## config.mk

```make
export PLATFORM = ihp-sg13g2
export DESIGN_NAME = eth_tx_scheduler
export DESIGN_NICKNAME = d
export VERILOG_FILES = /design/src/rtl/eth_tx_scheduler.sv
export SDC_FILE = /design/constraint.sdc
export NUM_CORES = 1
export LEC_CHECK = 0
export ABC_CLOCK_PERIOD_IN_PS = 1400
export BUFFER_PORTS_ARGS = -buffer_cell sg13g2_buf_4
export CORE_MARGIN = 20
export CORE_UTILIZATION = 50
export DETAILED_ROUTE_END_ITERATION = 10
export PLACE_DENSITY = 0.72
export SLEW_MARGIN = 20
export SYNTH_ARGS = -nofsm -noshare
export SYNTH_HDL_FRONTEND = slang
export SYNTH_SLANG_ARGS = --single-unit
```

## constraint.sdc

```tcl
create_clock -name clk_125m -period 1.4 [get_ports clk_125m]
set_input_delay 0.14 -clock clk_125m [delete_from_list [all_inputs] [get_ports clk_125m]]
set_output_delay 0.14 -clock clk_125m [all_outputs]
set_load 0.02 [all_outputs]
```

## src/rtl/eth_tx_scheduler.sv

```systemverilog
// eth_tx_scheduler: arbitrates ARP, RST_ACK and round-robin UDP frames onto one tx engine
module eth_tx_scheduler #(
    parameter int N_CH            = 4,
    parameter int CH_W            = 2,
    parameter int IFG_CYCLES      = 12,
    parameter int WATCH_DOG_WIDTH = 12
) (
    input  logic            clk_125m,
    input  logic            sys_rst_n,
    input  logic            trig_arp,
    input  logic            trig_package_rst,
    input  logic [N_CH-1:0] udp_req,
    output logic [N_CH-1:0] udp_grant,
    input  logic            tx_ready,
    output logic            tx_start,
    output logic [1:0]      tx_kind,
    output logic [CH_W-1:0] tx_chan,
    input  logic            tx_done,
    output logic            tx_busy,
    output logic            arp_pending,
    output logic            rst_pending,
    output logic            timeout_err
);

    localparam int GAP_N = (IFG_CYCLES < 1) ? 1 : IFG_CYCLES;
    localparam int GAP_W = $clog2(GAP_N + 1);
    localparam logic [GAP_W-1:0] GAP_LAST = GAP_W'(GAP_N - 1);
    localparam logic [WATCH_DOG_WIDTH-1:0] WD_LAST = {{(WATCH_DOG_WIDTH-1){1'b1}}, 1'b0};
    localparam logic [N_CH-1:0] ONE = N_CH'(1);
    localparam logic [1:0] KIND_UDP = 2'd0;
    localparam logic [1:0] KIND_ARP = 2'd1;
    localparam logic [1:0] KIND_RST = 2'd2;

    typedef enum logic [1:0] {IDLE, START, BUSY, GAP} state_t;

    state_t                     state;
    logic [CH_W-1:0]            rr_ptr;
    logic [CH_W-1:0]            udp_sel;
    logic [CH_W-1:0]            idx;
    logic                       udp_any;
    logic [WATCH_DOG_WIDTH-1:0] wd;
    logic [GAP_W-1:0]           gap_cnt;
    logic                       go;
    logic                       sel_arp;
    logic                       sel_rst;

    // A trig pulse defers the IDLE decision one cycle so the newly latched request can compete
    assign go      = (state == IDLE) && tx_ready && !trig_arp && !trig_package_rst &&
                     (arp_pending || rst_pending || udp_any);
    assign sel_arp = go && arp_pending;
    assign sel_rst = go && !arp_pending && rst_pending;

    // Round-robin search for the first requesting channel after the last granted one
    always_comb begin
        udp_any = 1'b0;
        udp_sel = '0;
        idx     = '0;
        for (int i = 1; i <= N_CH; i++) begin
            idx = CH_W'((int'(rr_ptr) + i) % N_CH);
            if (!udp_any && udp_req[idx]) begin
                udp_any = 1'b1;
                udp_sel = idx;
            end
        end
    end

    // Pending flags: a trig in the clearing cycle keeps the flag set
    always_ff @(posedge clk_125m) begin
        if (!sys_rst_n) begin
            arp_pending <= 1'b0;
            rst_pending <= 1'b0;
        end else begin
            arp_pending <= trig_arp || (arp_pending && !sel_arp);
            rst_pending <= trig_package_rst || (rst_pending && !sel_rst);
        end
    end

    // Frame sequencing FSM with registered outputs, watchdog and inter-frame gap
    always_ff @(posedge clk_125m) begin
        if (!sys_rst_n) begin
            state       <= IDLE;
            tx_start    <= 1'b0;
            tx_kind     <= KIND_UDP;
            tx_chan     <= '0;
            udp_grant   <= '0;
            tx_busy     <= 1'b0;
            timeout_err <= 1'b0;
            rr_ptr      <= CH_W'(N_CH - 1);
            wd          <= '0;
            gap_cnt     <= '0;
        end else begin
            case (state)
                IDLE: if (go) begin
                    state     <= START;
                    tx_start  <= 1'b1;
                    tx_busy   <= 1'b1;
                    tx_kind   <= arp_pending ? KIND_ARP : rst_pending ? KIND_RST : KIND_UDP;
                    tx_chan   <= (arp_pending || rst_pending) ? '0 : udp_sel;
                    udp_grant <= (arp_pending || rst_pending) ? '0 : ONE << udp_sel;
                end
                START: begin
                    state    <= BUSY;
                    tx_start <= 1'b0;
                    wd       <= '0;
                    if (tx_kind == KIND_UDP) rr_ptr <= tx_chan;
                end
                BUSY: if (tx_done || wd == WD_LAST) begin
                    state       <= GAP;
                    timeout_err <= !tx_done;
                    udp_grant   <= '0;
                    tx_kind     <= KIND_UDP;
                    tx_chan     <= '0;
                    gap_cnt     <= '0;
                end else begin
                    wd <= wd + WATCH_DOG_WIDTH'(1);
                end
                GAP: begin
                    timeout_err <= 1'b0;
                    if (gap_cnt == GAP_LAST) begin
                        state   <= IDLE;
                        tx_busy <= 1'b0;
                    end else begin
                        gap_cnt <= gap_cnt + GAP_W'(1);
                    end
                end
                default: state <= IDLE;
            endcase
        end
    end

endmodule
```

==> impl_summary.txt, run 1 <==
----------------------------------------------------
[Drt]
  Drt pass-1 iters ... 4
  # DRC ... 0
  Post-Route WL ... ~5400 um
  Via count ... 1492
  Iter 0 DRT Violations ... between 70 and 80
  Avg Vias per Cell ... between 5 and 6
  Detail Route Antenna Nets ... 0
  DR WL/cell ... between 20 and 25 um

[CTS]
  CTS Buffer Depth ... 2
  CTS Hold Buffers Added ... 0
  TritonCTS clock tree ... done
  Cell chosen for the clock root ... sg13g2_buf_4
  Number of CTS-inserted buffers ... 9
  Count of clock tree sinks ... 33
  Deepest level of the CTS H-tree ... 3
  Worst-skew pair later-pin latency ... about 0.23 ns
  Total setup buffers inserted after CTS ... 0
  Clock input transition at the sequential cells of the worst setup and hold paths ... 0.04 ns
  Cts repair resizes ... 0

[Cells and area]
  Share of layout cells above drive strength 1 ... between 10% and 20%
  # diodes ... 0
  Post-layout nets ... ~270
  Filler-free cell count of the finished design ... around 270
  Fill cell instance count of the final layout ... 321
  Synth-to-layout area growth ... 23.6%

[Timing]
  Shortest period the worst path allows ... 1.23 ns
  Max-fanout violation count ... 0
  Finish-stage setup viols ... 0
  Number of max-slew violations in the final report ... 0
  Tightest Pin Transition ... roughly 0.3 ns
  Period utilisation layout ... 87.8%
  TNS Setup ... 0 ns
  Final Hold Fails ... 0
  Remaining max-slew budget at the tightest pin ... 87.9%
  RSZ-0062 raised after global routing ... false
  Post-route clock skew ... ~0.0054 ns
  Fmax ... about 0.81 GHz

[Power]
  Leakage power summed over all cells ... 0.145 uW
  Peak supply drop ... 0.00378 V
  Areal power density over the cells ... a little under 500 nW/um2
  Total power after layout ... between 1500 and 2000 uW

[Global routing]
  Via count of the first global-routing pass ... between 1000 and 1500
  Number of antenna violations at the first check in global routing ... 0
  Wire length of the first global-routing pass ... ~8700 um
  Overflow left after global routing ... 0
  GRT Resource Usage Total ... under 10%
  Largest net degree at the start of global routing ... 9

[Floorplanning]
  Number of standard-cell rows in the floorplan ... 20
  Die H ... approximately 120 um
  Well-Tap Cells ... 0
  Die Outline Area ... 14200 um2
  Die span in x ... ~120 um
  Starting density of the core ... around 53%
  IO Count ... 23
  Core area ... around 6000 um2

[Critical path]
  Type of element capturing the critical path ... flip-flop
  Required time worst endpoint ... ~1.5 ns
  Kind of launch point of the worst setup path ... flip-flop
  Critical Path AT ... roughly 1.3 ns
  Maximum fanout count along the critical path ... 6
  Type of the setup path with the least slack ... reg2reg

[Logic synthesis]
  Synth area leaders ... sg13g2_dfrbpq_1 52%, sg13g2_nor2_1 6.0%, sg13g2_a21oi_1 4.4%
  Primary FF master, synth ... sg13g2_dfrbpq_1
  Area share of the leading cell type in the synthesized netlist ... between 50% and 60%
  Number of instances in the synthesized netlist ... roughly 190
  Most numerous cell in the Yosys netlist ... sg13g2_dfrbpq_1
  Mean cell area of the mapped netlist ... around 16 um2
  Proportion of synthesized chip area in sequential cells ... between 50% and 60%
  List of most frequent post-synthesis cells ... 33 x sg13g2_dfrbpq_1, 26 x sg13g2_nor2_1, 16 x sg13g2_nand2_1
  Synthesized flop and latch total ... 33
  Distinct cells, synth ... 30
  Yosys synthesis warning count ... 1
  Combined area of all synthesized cells ... 3130 um2
  Cell type contributing the most total cell area after synthesis ... sg13g2_dfrbpq_1

[Hold path]
  Class of the tightest hold or removal check ... in2reg

[Placed design]
  I/O Buffers ... 22
  DPL Wire Length ... approximately 4200 um
  Final weighted congestion of routability-driven global placement ... 0.492
  DP Cell Count ... about 250

[Status]
  Result of the run ... completed

[Job]
  Max Cap Viol ... 0

----------------------------------------------------
cell usage in the layout (no fill, tap or decap), types with 4 or more instances in the layout:
cell / Yosys / final
sg13g2_nor2b_1: 5 / 5
sg13g2_nand2b_1: 9 / 9
sg13g2_buf_1: 3 / 10
sg13g2_xor2_1: 7 / 7
sg13g2_tiehi: 1 / 33
sg13g2_nand2_1: 16 / 16
sg13g2_buf_4: 0 / 31
sg13g2_a21oi_1: 15 / 15
sg13g2_a22oi_1: 6 / 6
sg13g2_o21ai_1: 13 / 13
sg13g2_nor2_1: 26 / 26
sg13g2_nand3b_1: 5 / 5
sg13g2_dfrbpq_1: 33 / 33
sg13g2_nor3_1: 7 / 7
sg13g2_inv_1: 5 / 12
sg13g2_nand4_1: 4 / 4
sg13g2_and2_1: 6 / 6
sg13g2_nand3_1: 10 / 10
report_power, final:
part           switching (uW)  total, uW  internal (uW)
logic                    69.9        124           54.3
clock network             235        485            250
registers                12.8       1300           1290
state kept, by name, indices dropped and copies added (netlist names):
signal and cells:
gap_cnt 4, tx_kind 2, timeout_err 1, tx_start 1, udp_grant 4, state 2
arp_pending 1, rr_ptr 2, rst_pending 1, tx_chan 2, tx_busy 1, wd 12
final timing paths:
kind / start / slack [ns] / cells after the start / end
max reg2reg: state[0] / 0.17 / 5 / wd[5]
min reg2reg: tx_start / 0.29 / 2 / tx_start
min: sys_rst_n / 0.07 / 2 / rr_ptr[0]
max: state[0] / 0.17 / 5 / wd[5]
critical path, cell delays in order, from the launching register on:
cell and delay (ns):
sg13g2_dfrbpq_1 0.22, sg13g2_nand2b_2 0.14, sg13g2_o21ai_1 0.21, sg13g2_nand3_1 0.26, sg13g2_or3_1 0.18, sg13g2_a21oi_1 0.10
per-layer routing:
layer	part of all wire, %	up-vias	GRT usage, %	wire length (um)
Metal5	0	-	0	0
Metal4	2.3	0	0	121
Metal3	45	26	8.92	2400
Metal2	53	661	14.8	2830
Metal1	-	805	-	-
final cells by class:
class	instances	area [um2]	area share, %
Clock buffer	9	131	3.38
Clock inverter	7	38.1	0.986
Inverter	5	27.2	0.704
Multi-Input combinational cell	148	1420	36.8
Sequential cell	33	1620	41.8
Tie cell	33	240	6.20
Timing Repair Buffer	32	392	10.1
logic make-up (layout without fill, tap and decap cells):
family / count (synthesis) / after routing / synth area share [%]
AOI/OAI and AO/OA: 36 / 36 / 11.1
xor gates and xnor gates: 9 / 9 / 4.18
buffers and inverters: 10 / 53 / 2.61
DFF: 33 / 33 / 51.7
muxes: 1 / 1 / 0.580
other: 1 / 33 / 0.232
and+or+nand+nor: 102 / 102 / 29.6
per-stage QoR:
step                hold slack [ns]  util, %  setup slack [ns]  area (um2)
detailed placement            0.282     62.1             0.148        3700
global placement              0.284     62.1             0.186        3700
finish                       0.0721     64.9             0.171        3860
global route                 0.0546     64.9            0.0784        3860
CTS                          0.0643     64.9             0.178        3860
floorplan                     0.235        -             0.320        3360
(Power assumes the default switching activity.)
==> inputs of run 2 (changes only) <==
--- a/config.mk
+++ b/config.mk
@@ -5,12 +5,12 @@
 export SDC_FILE = /design/constraint.sdc
 export NUM_CORES = 1
 export LEC_CHECK = 0
-export ABC_CLOCK_PERIOD_IN_PS = 1400
+export ABC_AREA = 1
 export BUFFER_PORTS_ARGS = -buffer_cell sg13g2_buf_4
 export CORE_MARGIN = 20
 export CORE_UTILIZATION = 50
 export DETAILED_ROUTE_END_ITERATION = 10
-export PLACE_DENSITY = 0.72
+export PLACE_DENSITY = 0.71
 export SLEW_MARGIN = 20
 export SYNTH_ARGS = -nofsm -noshare
 export SYNTH_HDL_FRONTEND = slang
==> run 2 against run 1 <==
Net effect:
- global-route usage shrank 0.15 points
- hold slack better by 0.021 ns
- first-iteration DRC count shrank 49%
- critical path type unchanged
- largest power group unchanged
==> impl_summary.txt, run 2 <==
----------------------------------------------------
[Status]
  Result of the run ... completed

[Drt]
  Detail Route Metal3 WL ... 2570 um (+7.0%)
  # DRC ... 0 (unchanged)
  Drt pass-1 iters ... 4 (unchanged)
  Post-Route WL ... 5550 um (+3.6%)
  Via count ... 1624 (+8.8%)
  Detail Route Antenna Nets ... 0 (unchanged)
  Wire length on Metal2 ... 2940 um (+3.8%)
  Iter 0 DRT Violations ... 37 (-49%)
  Avg Vias per Cell ... 5.03 (-10%)
  DR WL/cell ... 17.2 um (-14%)
  Metal4 routed WL ... 39 um (-68%)

[Cells and area]
  Synth-to-layout area growth ... 20.8%
  Reg with most FFs ... wd
  Post-layout nets ... 328 (+21%)
  Fill cell instance count of the final layout ... 371 (+16%)
  Filler-free cell count of the finished design ... 323 (+21%)
  Finished Cell Area ... 4170 um2 (+7.9%)
  Share of layout cells above drive strength 1 ... 16.7% (+4.4 points)
  Flip-flop count of the largest register after layout ... 12 (unchanged)
  Most frequent standard cell in the layout excluding fill and tap cells ... sg13g2_inv_1
  Biggest regs ... wd x12, gap_cnt x4, udp_grant x4
  Most frequent cells in the layout ... 37 x sg13g2_inv_1, 35 x sg13g2_nor2_1, 34 x sg13g2_nand2_1
  Utilization after layout ... 63.6% (-1.3 points)
  # diodes ... 0 (unchanged)

[Power]
  Peak supply drop ... 0.00849 V (+120%)
  Clock power share ... 24.3% (-1.1 points)
  Total power after layout ... 2030 uW (+6.1%)
  Comb power frac ... 10.9% (+4.4 points)
  Areal power density over the cells ... 486 nW/um2 (-1.7%)
  Leakage power summed over all cells ... 0.162 uW (+12%)
  Switching power ... 396 uW (+25%)
  Seq pwr share ... 64.8% (-3.3 points)
  Cell-internal power ... 1630 uW (+2.5%)
  Switching Fraction ... 19.5% (+2.9 points)

[Logic synthesis]
  Mean cell area of the mapped netlist ... 14.0 um2 (-14%)
  Synthesized flop and latch total ... 33 (unchanged)
  Area share of the leading cell type in the synthesized netlist ... 46.8% (-4.9 points)
  Synth area leaders ... sg13g2_dfrbpq_1 47%, sg13g2_nor2_1 7.4%, sg13g2_nand2_1 7.1%
  Number of instances in the synthesized netlist ... 247 (+29%)
  List of most frequent post-synthesis cells ... 35 x sg13g2_nor2_1, 34 x sg13g2_nand2_1, 33 x sg13g2_dfrbpq_1
  Distinct cells, synth ... 26 (-13%)
  Yosys synthesis warning count ... 1 (unchanged)
  Combined area of all synthesized cells ... 3450 um2 (+10%)
  Primary FF master, synth ... sg13g2_dfrbpq_1
  Proportion of synthesized chip area in sequential cells ... 46.8% (-4.9 points)
  Most numerous cell in the Yosys netlist ... sg13g2_nor2_1
  Cell type contributing the most total cell area after synthesis ... sg13g2_dfrbpq_1

[Floorplanning]
  Number of standard-cell rows in the floorplan ... 21 (+5.0%)
  Well-Tap Cells ... 0 (unchanged)
  Die span in x ... 123 um (+3.4%)
  Core area ... 6550 um2 (+10%)
  IO Count ... 23 (unchanged)
  Starting density of the core ... 52.7% (+0.16 points)
  Die Outline Area ... 15200 um2 (+6.9%)
  Die H ... 123 um (+3.4%)

[Global routing]
  Number of antenna violations at the first check in global routing ... 0 (unchanged)
  Overflow left after global routing ... 0 (unchanged)
  GRT Resource Usage Total ... 5.59% (-0.15 points)
  Metal4 capacity usage during global routing ... 0% (unchanged)
  Metal2 demand-to-capacity share in global routing ... 13.7% (-1.2 points)
  Wire length of the first global-routing pass ... 9610 um (+10%)
  GRT busiest layer ... Metal2
  Largest net degree at the start of global routing ... 9 (unchanged)
  Via count of the first global-routing pass ... 1703 (+14%)
  GR Layer Usage Metal3 ... 9.23% (+0.31 points)

[CTS]
  TritonCTS clock tree ... done
  Count of clock tree sinks ... 33 (unchanged)
  Deepest level of the CTS H-tree ... 3 (unchanged)
  Total setup buffers inserted after CTS ... 0 (unchanged)
  Cell chosen for the clock root ... sg13g2_buf_4
  Number of CTS-inserted buffers ... 9 (unchanged)
  Worst-skew pair later-pin latency ... 0.23 ns (about the same)
  Clock input transition at the sequential cells of the worst setup and hold paths ... 0.04 ns (about the same)
  CTS Buffer Depth ... 2 (unchanged)

[Timing]
  Shortest period the worst path allows ... 1.21 ns (-0.0142 ns)
  Final Hold Fails ... 0 (unchanged)
  Post-route clock skew ... 0.00477 ns (-0.000645 ns)
  Fmax ... 0.823 GHz (+1.2%)
  Period utilisation layout ... 86.8% (-1.0 points)
  RSZ-0062 raised after global routing ... false
  Remaining max-slew budget at the tightest pin ... 88.1% (+0.24 points)
  Finish-stage setup viols ... 0 (unchanged)
  Number of max-slew violations in the final report ... 0 (unchanged)
  Max-fanout violation count ... 0 (unchanged)
  Tightest Pin Transition ... 0.297 ns (-0.00606 ns)
  TNS Setup ... 0 ns (unchanged)

[Critical path]
  Critical Path AT ... 1.31 ns (about the same)
  Type of element capturing the critical path ... flip-flop
  Kind of launch point of the worst setup path ... flip-flop
  Required time worst endpoint ... 1.50 ns (about the same)
  Type of the setup path with the least slack ... reg2reg
  Maximum fanout count along the critical path ... 7 (+1)

[Placed design]
  I/O Buffers ... 22 (unchanged)
  Final weighted congestion of routability-driven global placement ... 0.512 (+4.2%)
  DPL Wire Length ... 4370 um (+4.3%)
  DP Cell Count ... 307 (+22%)
  Area after detailed placement ... 4000 um2 (+8.1%)

[Job]
  Max Cap Viol ... 0 (unchanged)

[Hold path]
  Class of the tightest hold or removal check ... in2reg

----------------------------------------------------
[run 2: power groups by stage]
stage	Clock [uW]	Combinational [uW]	Sequential (uW)
final	492	221	1320
after global routing	551	253	1320
after CTS	511	220	1310
after detailed placement	0	219	1330
after global placement	0	217	1330
after floorplan	0	155	1330
[run 2: layout make-up]
cell class                 instances  area (um2)  area share (%)
clock buffer                       9         131            3.13
clock inverter                     7        38.1           0.913
inverter                          32         189            4.52
multi-input combinational        178        1570            37.6
sequential                        33        1620            38.8
tie                               33         240            5.74
timing repair buffer              31         388            9.31
[run 2: through the flow]
step | worst slack (ns) | hold WS, ns
2_1_floorplan | 0.340 | 0.227
3_3_place_gp | 0.158 | 0.272
3_5_place_dp | 0.157 | 0.277
4_1_cts | 0.119 | 0.0846
5_1_grt | 0.0316 | 0.0904
6_report | 0.185 | 0.0930
[run 2: layer usage]
| layer | vias to the layer above | share of wire [%] |
|---|---|---|
| Metal1 | 935 | - |
| Metal2 | 677 | 53 |
| Metal3 | 12 | 46 |
| Metal4 | 0 | 0.70 |
| Metal5 | - | 0 |
[run 2: final timing paths]
path / from / endpoint / slack, ns / cells past startpoint
worst max-delay path: rr_ptr[0] / udp_grant[0] / 0.19 / 11
worst min-delay path: trig_package_rst / rst_pending / 0.09 / 3
worst max register to register: rr_ptr[0] / udp_grant[0] / 0.19 / 11
worst min register to register: gap_cnt[1] / gap_cnt[1] / 0.28 / 2
[run 2: timing repair]
action                                  in CTS  in global routing
endpoints found under the setup margin       0                  5
hold buffers                                 0                  0
gates resized for setup                      0                  2
[run 2: critical path, stage by stage, from the launching register on]
cell	delay [ns]
sg13g2_dfrbpq_2	0.24
sg13g2_inv_8	0.04
sg13g2_nor2_1	0.09
sg13g2_nor2_1	0.07
sg13g2_nor2_2	0.08
sg13g2_nand2_2	0.06
sg13g2_nor2_2	0.09
sg13g2_inv_2	0.05
sg13g2_nand2_2	0.04
sg13g2_buf_2	0.12
sg13g2_nand3_1	0.10
sg13g2_a21oi_1	0.10
[run 2: kinds of logic after synthesis]
group / after synthesis / synth area share (%)
AOI/OAI and AO/OA: 42 / 11.0
xor gates and xnor gates: 3 / 1.26
buffers and inverters: 35 / 7.67
DFF: 33 / 46.8
other: 1 / 0.210
and+or+nand+nor: 133 / 33.0
==> inputs of run 3 (changes only) <==
--- a/config.mk
+++ b/config.mk
@@ -6,11 +6,12 @@
 export NUM_CORES = 1
 export LEC_CHECK = 0
 export ABC_AREA = 1
-export BUFFER_PORTS_ARGS = -buffer_cell sg13g2_buf_4
+export CORE_ASPECT_RATIO = 0.7
 export CORE_MARGIN = 20
 export CORE_UTILIZATION = 50
 export DETAILED_ROUTE_END_ITERATION = 10
-export PLACE_DENSITY = 0.71
+export DONT_BUFFER_PORTS = 1
+export PLACE_DENSITY = 0.67
 export SLEW_MARGIN = 20
 export SYNTH_ARGS = -nofsm -noshare
 export SYNTH_HDL_FRONTEND = slang
==> run 3 against run 2 <==
Net effect:
- final area is 6.9% lower
- wire length rose by 4.1%
- first-iteration DRC count is 32% higher
- combinational power fell by 12%
- total power decreased by 1.3%
- flip-flop and latch count is the same
- critical path depth down 4
- sequential share of layout area up 2.9 points
- non-clock buffer count shrank 18
- fmax is 2.8% lower
- die area increased by 0.70%
- critical path type unchanged
- largest power group unchanged
==> impl_summary.txt, run 3 (same netlist as run 2, synthesis figures left out) <==
----------------------------------------------------
[Power]
  Peak supply drop ... 0.00313 V (-63%)
  Total power after layout ... 2000 uW (-1.3%)
  Areal power density over the cells ... 515 nW/um2 (+5.9%)
  Leakage power summed over all cells ... 0.165 uW (+2.1%)

[Cells and area]
  Most frequent standard cell in the layout excluding fill and tap cells ... sg13g2_inv_1
  Reg with most FFs ... wd
  Fill cell instance count of the final layout ... 354 (-4.6%)
  Seq. cell area ... 1620 um2 (unchanged)
  Biggest regs ... wd x12, gap_cnt x4, udp_grant x4
  Most frequent cells in the layout ... 37 x sg13g2_inv_1, 35 x sg13g2_nor2_1, 34 x sg13g2_nand2_1
  # diodes ... 0 (unchanged)
  Multi-input gate area in the final layout ... 1560 um2 (-0.23%)
  Flip-flop count of the largest register after layout ... 12 (unchanged)
  Share of layout cells above drive strength 1 ... 9.84% (-6.9 points)
  Synth-to-layout area growth ... 12.5%
  Post-layout nets ... 310 (-5.5%)

[Timing]
  Remaining max-slew budget at the tightest pin ... 85.6% (-2.5 points)
  Period utilisation layout ... 89.3% (+2.5 points)
  Shortest period the worst path allows ... 1.25 ns (+0.0348 ns)
  Post-route clock skew ... 0.00601 ns (+0.00124 ns)
  Final Hold Fails ... 0 (unchanged)
  Max-fanout violation count ... 0 (unchanged)
  Fmax ... 0.800 GHz (-2.8%)
  RSZ-0062 raised after global routing ... false
  Tightest Pin Transition ... 0.361 ns (+0.0636 ns)
  Number of max-slew violations in the final report ... 0 (unchanged)
  Finish-stage setup viols ... 0 (unchanged)
  TNS Setup ... 0 ns (unchanged)

[Floorplanning]
  IO Count ... 23 (unchanged)
  Starting density of the core ... 54.3% (+1.7 points)
  Die Outline Area ... 15300 um2 (+0.70%)
  Well-Tap Cells ... 0 (unchanged)
  Die H ... 110 um (-11%)
  Core area ... 6350 um2 (-3.0%)
  Die span in x ... 139 um (+13%)
  Number of standard-cell rows in the floorplan ... 17 (-19%)

[CTS]
  CTS Buffer Depth ... 2 (unchanged)
  Total setup buffers inserted after CTS ... 0 (unchanged)
  Number of CTS-inserted buffers ... 9 (unchanged)
  Worst-skew pair later-pin latency ... 0.23 ns (about the same)
  TritonCTS clock tree ... done
  Count of clock tree sinks ... 33 (unchanged)
  Cell chosen for the clock root ... sg13g2_buf_4
  Deepest level of the CTS H-tree ... 3 (unchanged)
  Clock input transition at the sequential cells of the worst setup and hold paths ... 0.04 ns (about the same)

[Placed design]
  I/O Buffers ... 0 (-100%)
  Final weighted congestion of routability-driven global placement ... 0.483 (-5.7%)
  DPL Wire Length ... 4560 um (+4.4%)

[Global routing]
  Via count of the first global-routing pass ... 1669 (-2.0%)
  Overflow left after global routing ... 0 (unchanged)
  Number of antenna violations at the first check in global routing ... 0 (unchanged)
  Largest net degree at the start of global routing ... 9 (unchanged)
  GRT Resource Usage Total ... 5.73% (+0.13 points)
  Wire length of the first global-routing pass ... 9630 um (+0.22%)

[Drt]
  Metal4 routed WL ... 44 um (+13%)
  Via count ... 1609 (-0.92%)
  Wire length on Metal2 ... 2770 um (-5.9%)
  Detail Route Antenna Nets ... 0 (unchanged)
  # DRC ... 0 (unchanged)
  Post-Route WL ... 5780 um (+4.1%)
  Drt pass-1 iters ... 4 (unchanged)
  DR WL/cell ... 18.9 um (+10%)
  Iter 0 DRT Violations ... 49 (+32%)
  Avg Vias per Cell ... 5.28 (+4.9%)
  Detail Route Metal3 WL ... 2970 um (+15%)
  Highest routed layer ... Metal4

[Hold path]
  Hold_sp ... trig_package_rst
  Class of the tightest hold or removal check ... in2reg

[Status]
  Result of the run ... completed

[Critical path]
  Launch instance of the worst register-to-register path ... state[1]
  Reg2Reg Capture Point ... tx_chan[0]
  Critical Path AT ... 1.35 ns (+0.04 ns)
  Type of the setup path with the least slack ... reg2reg
  Critical Path Sink ... tx_chan[0]
  Kind of launch point of the worst setup path ... flip-flop
  Required time worst endpoint ... 1.50 ns (about the same)
  Launch point of the worst path ... state[1]
  Register-to-Register Setup Slack ... 0.15 ns (-0.03 ns)
  Maximum fanout count along the critical path ... 6 (-1)
  Depth of the most critical reg-to-reg path ... 7 (-4)
  Type of element capturing the critical path ... flip-flop

[Job]
  Max Cap Viol ... 0 (unchanged)

----------------------------------------------------
## run 3: worst min path at each step
stage	endpoint	slack [ns]	cells past startpoint
floorplan	gap_cnt[0]	0.23	2
global placement	wd[9]	0.24	2
detailed placement	wd[9]	0.24	2
CTS	rst_pending	0.01	2
global route	rst_pending	0.0002	2
finish	rst_pending	0.02	2
## run 3: layout make-up
| type | count | share of cell area, % |
|---|---|---|
| Clock buffer | 9 | 3.36 |
| Inverter | 32 | 4.86 |
| Sequential cell | 33 | 41.7 |
| Multi-Input combinational cell | 178 | 40.3 |
| Timing Repair Buffer | 13 | 2.71 |
| Tie cell | 33 | 6.17 |
| Clock inverter | 7 | 0.981 |
## run 3: per-stage QoR
step | setup slack (ns) | util (%) | instance area (um2) | hold slack, ns | std cells
final | 0.150 | 61.1 | 3880 | 0.0241 | 305
after detailed placement | 0.124 | 58.2 | 3700 | 0.239 | 288
after global placement | 0.152 | 58.2 | 3700 | 0.236 | 288
after global routing | 0.00618 | 61.1 | 3880 | 0.000237 | 305
after CTS | 0.0895 | 61.1 | 3880 | 0.0143 | 305
after floorplan | 0.340 | - | 3690 | 0.227 | 279
## run 3: power breakdown
group / total (uW) / internal, uW / switching, uW
clock: 487 / 250 / 237
sequential: 1320 / 1300 / 21.8
combinational: 195 / 61.8 / 133
total: 2000 / 1610 / 391
## run 3: worst max-delay path, cell delays in order (launching register included)
cell	delay (ns)
sg13g2_dfrbpq_1	0.20
sg13g2_nor2_1	0.15
sg13g2_nand3_1	0.23
sg13g2_inv_1	0.15
sg13g2_nand2_2	0.14
sg13g2_buf_1	0.13
sg13g2_nand3_1	0.06
sg13g2_a21oi_1	0.08
## run 3: layer usage
layer,GRT usage [%],up-vias
Metal5,0,-
Metal4,0,0
Metal3,10.3,12
Metal2,12.9,698
Metal1,-,899
## run 3: repair_timing
| item | 4_1_cts | 5_1_grt |
|---|---|---|
| hold buffers | 1 | 0 |
| setup endpoints to repair | 0 | 6 |
| hold endpoints to repair | 4 | 0 |
| gates resized for setup | 0 | 2 |
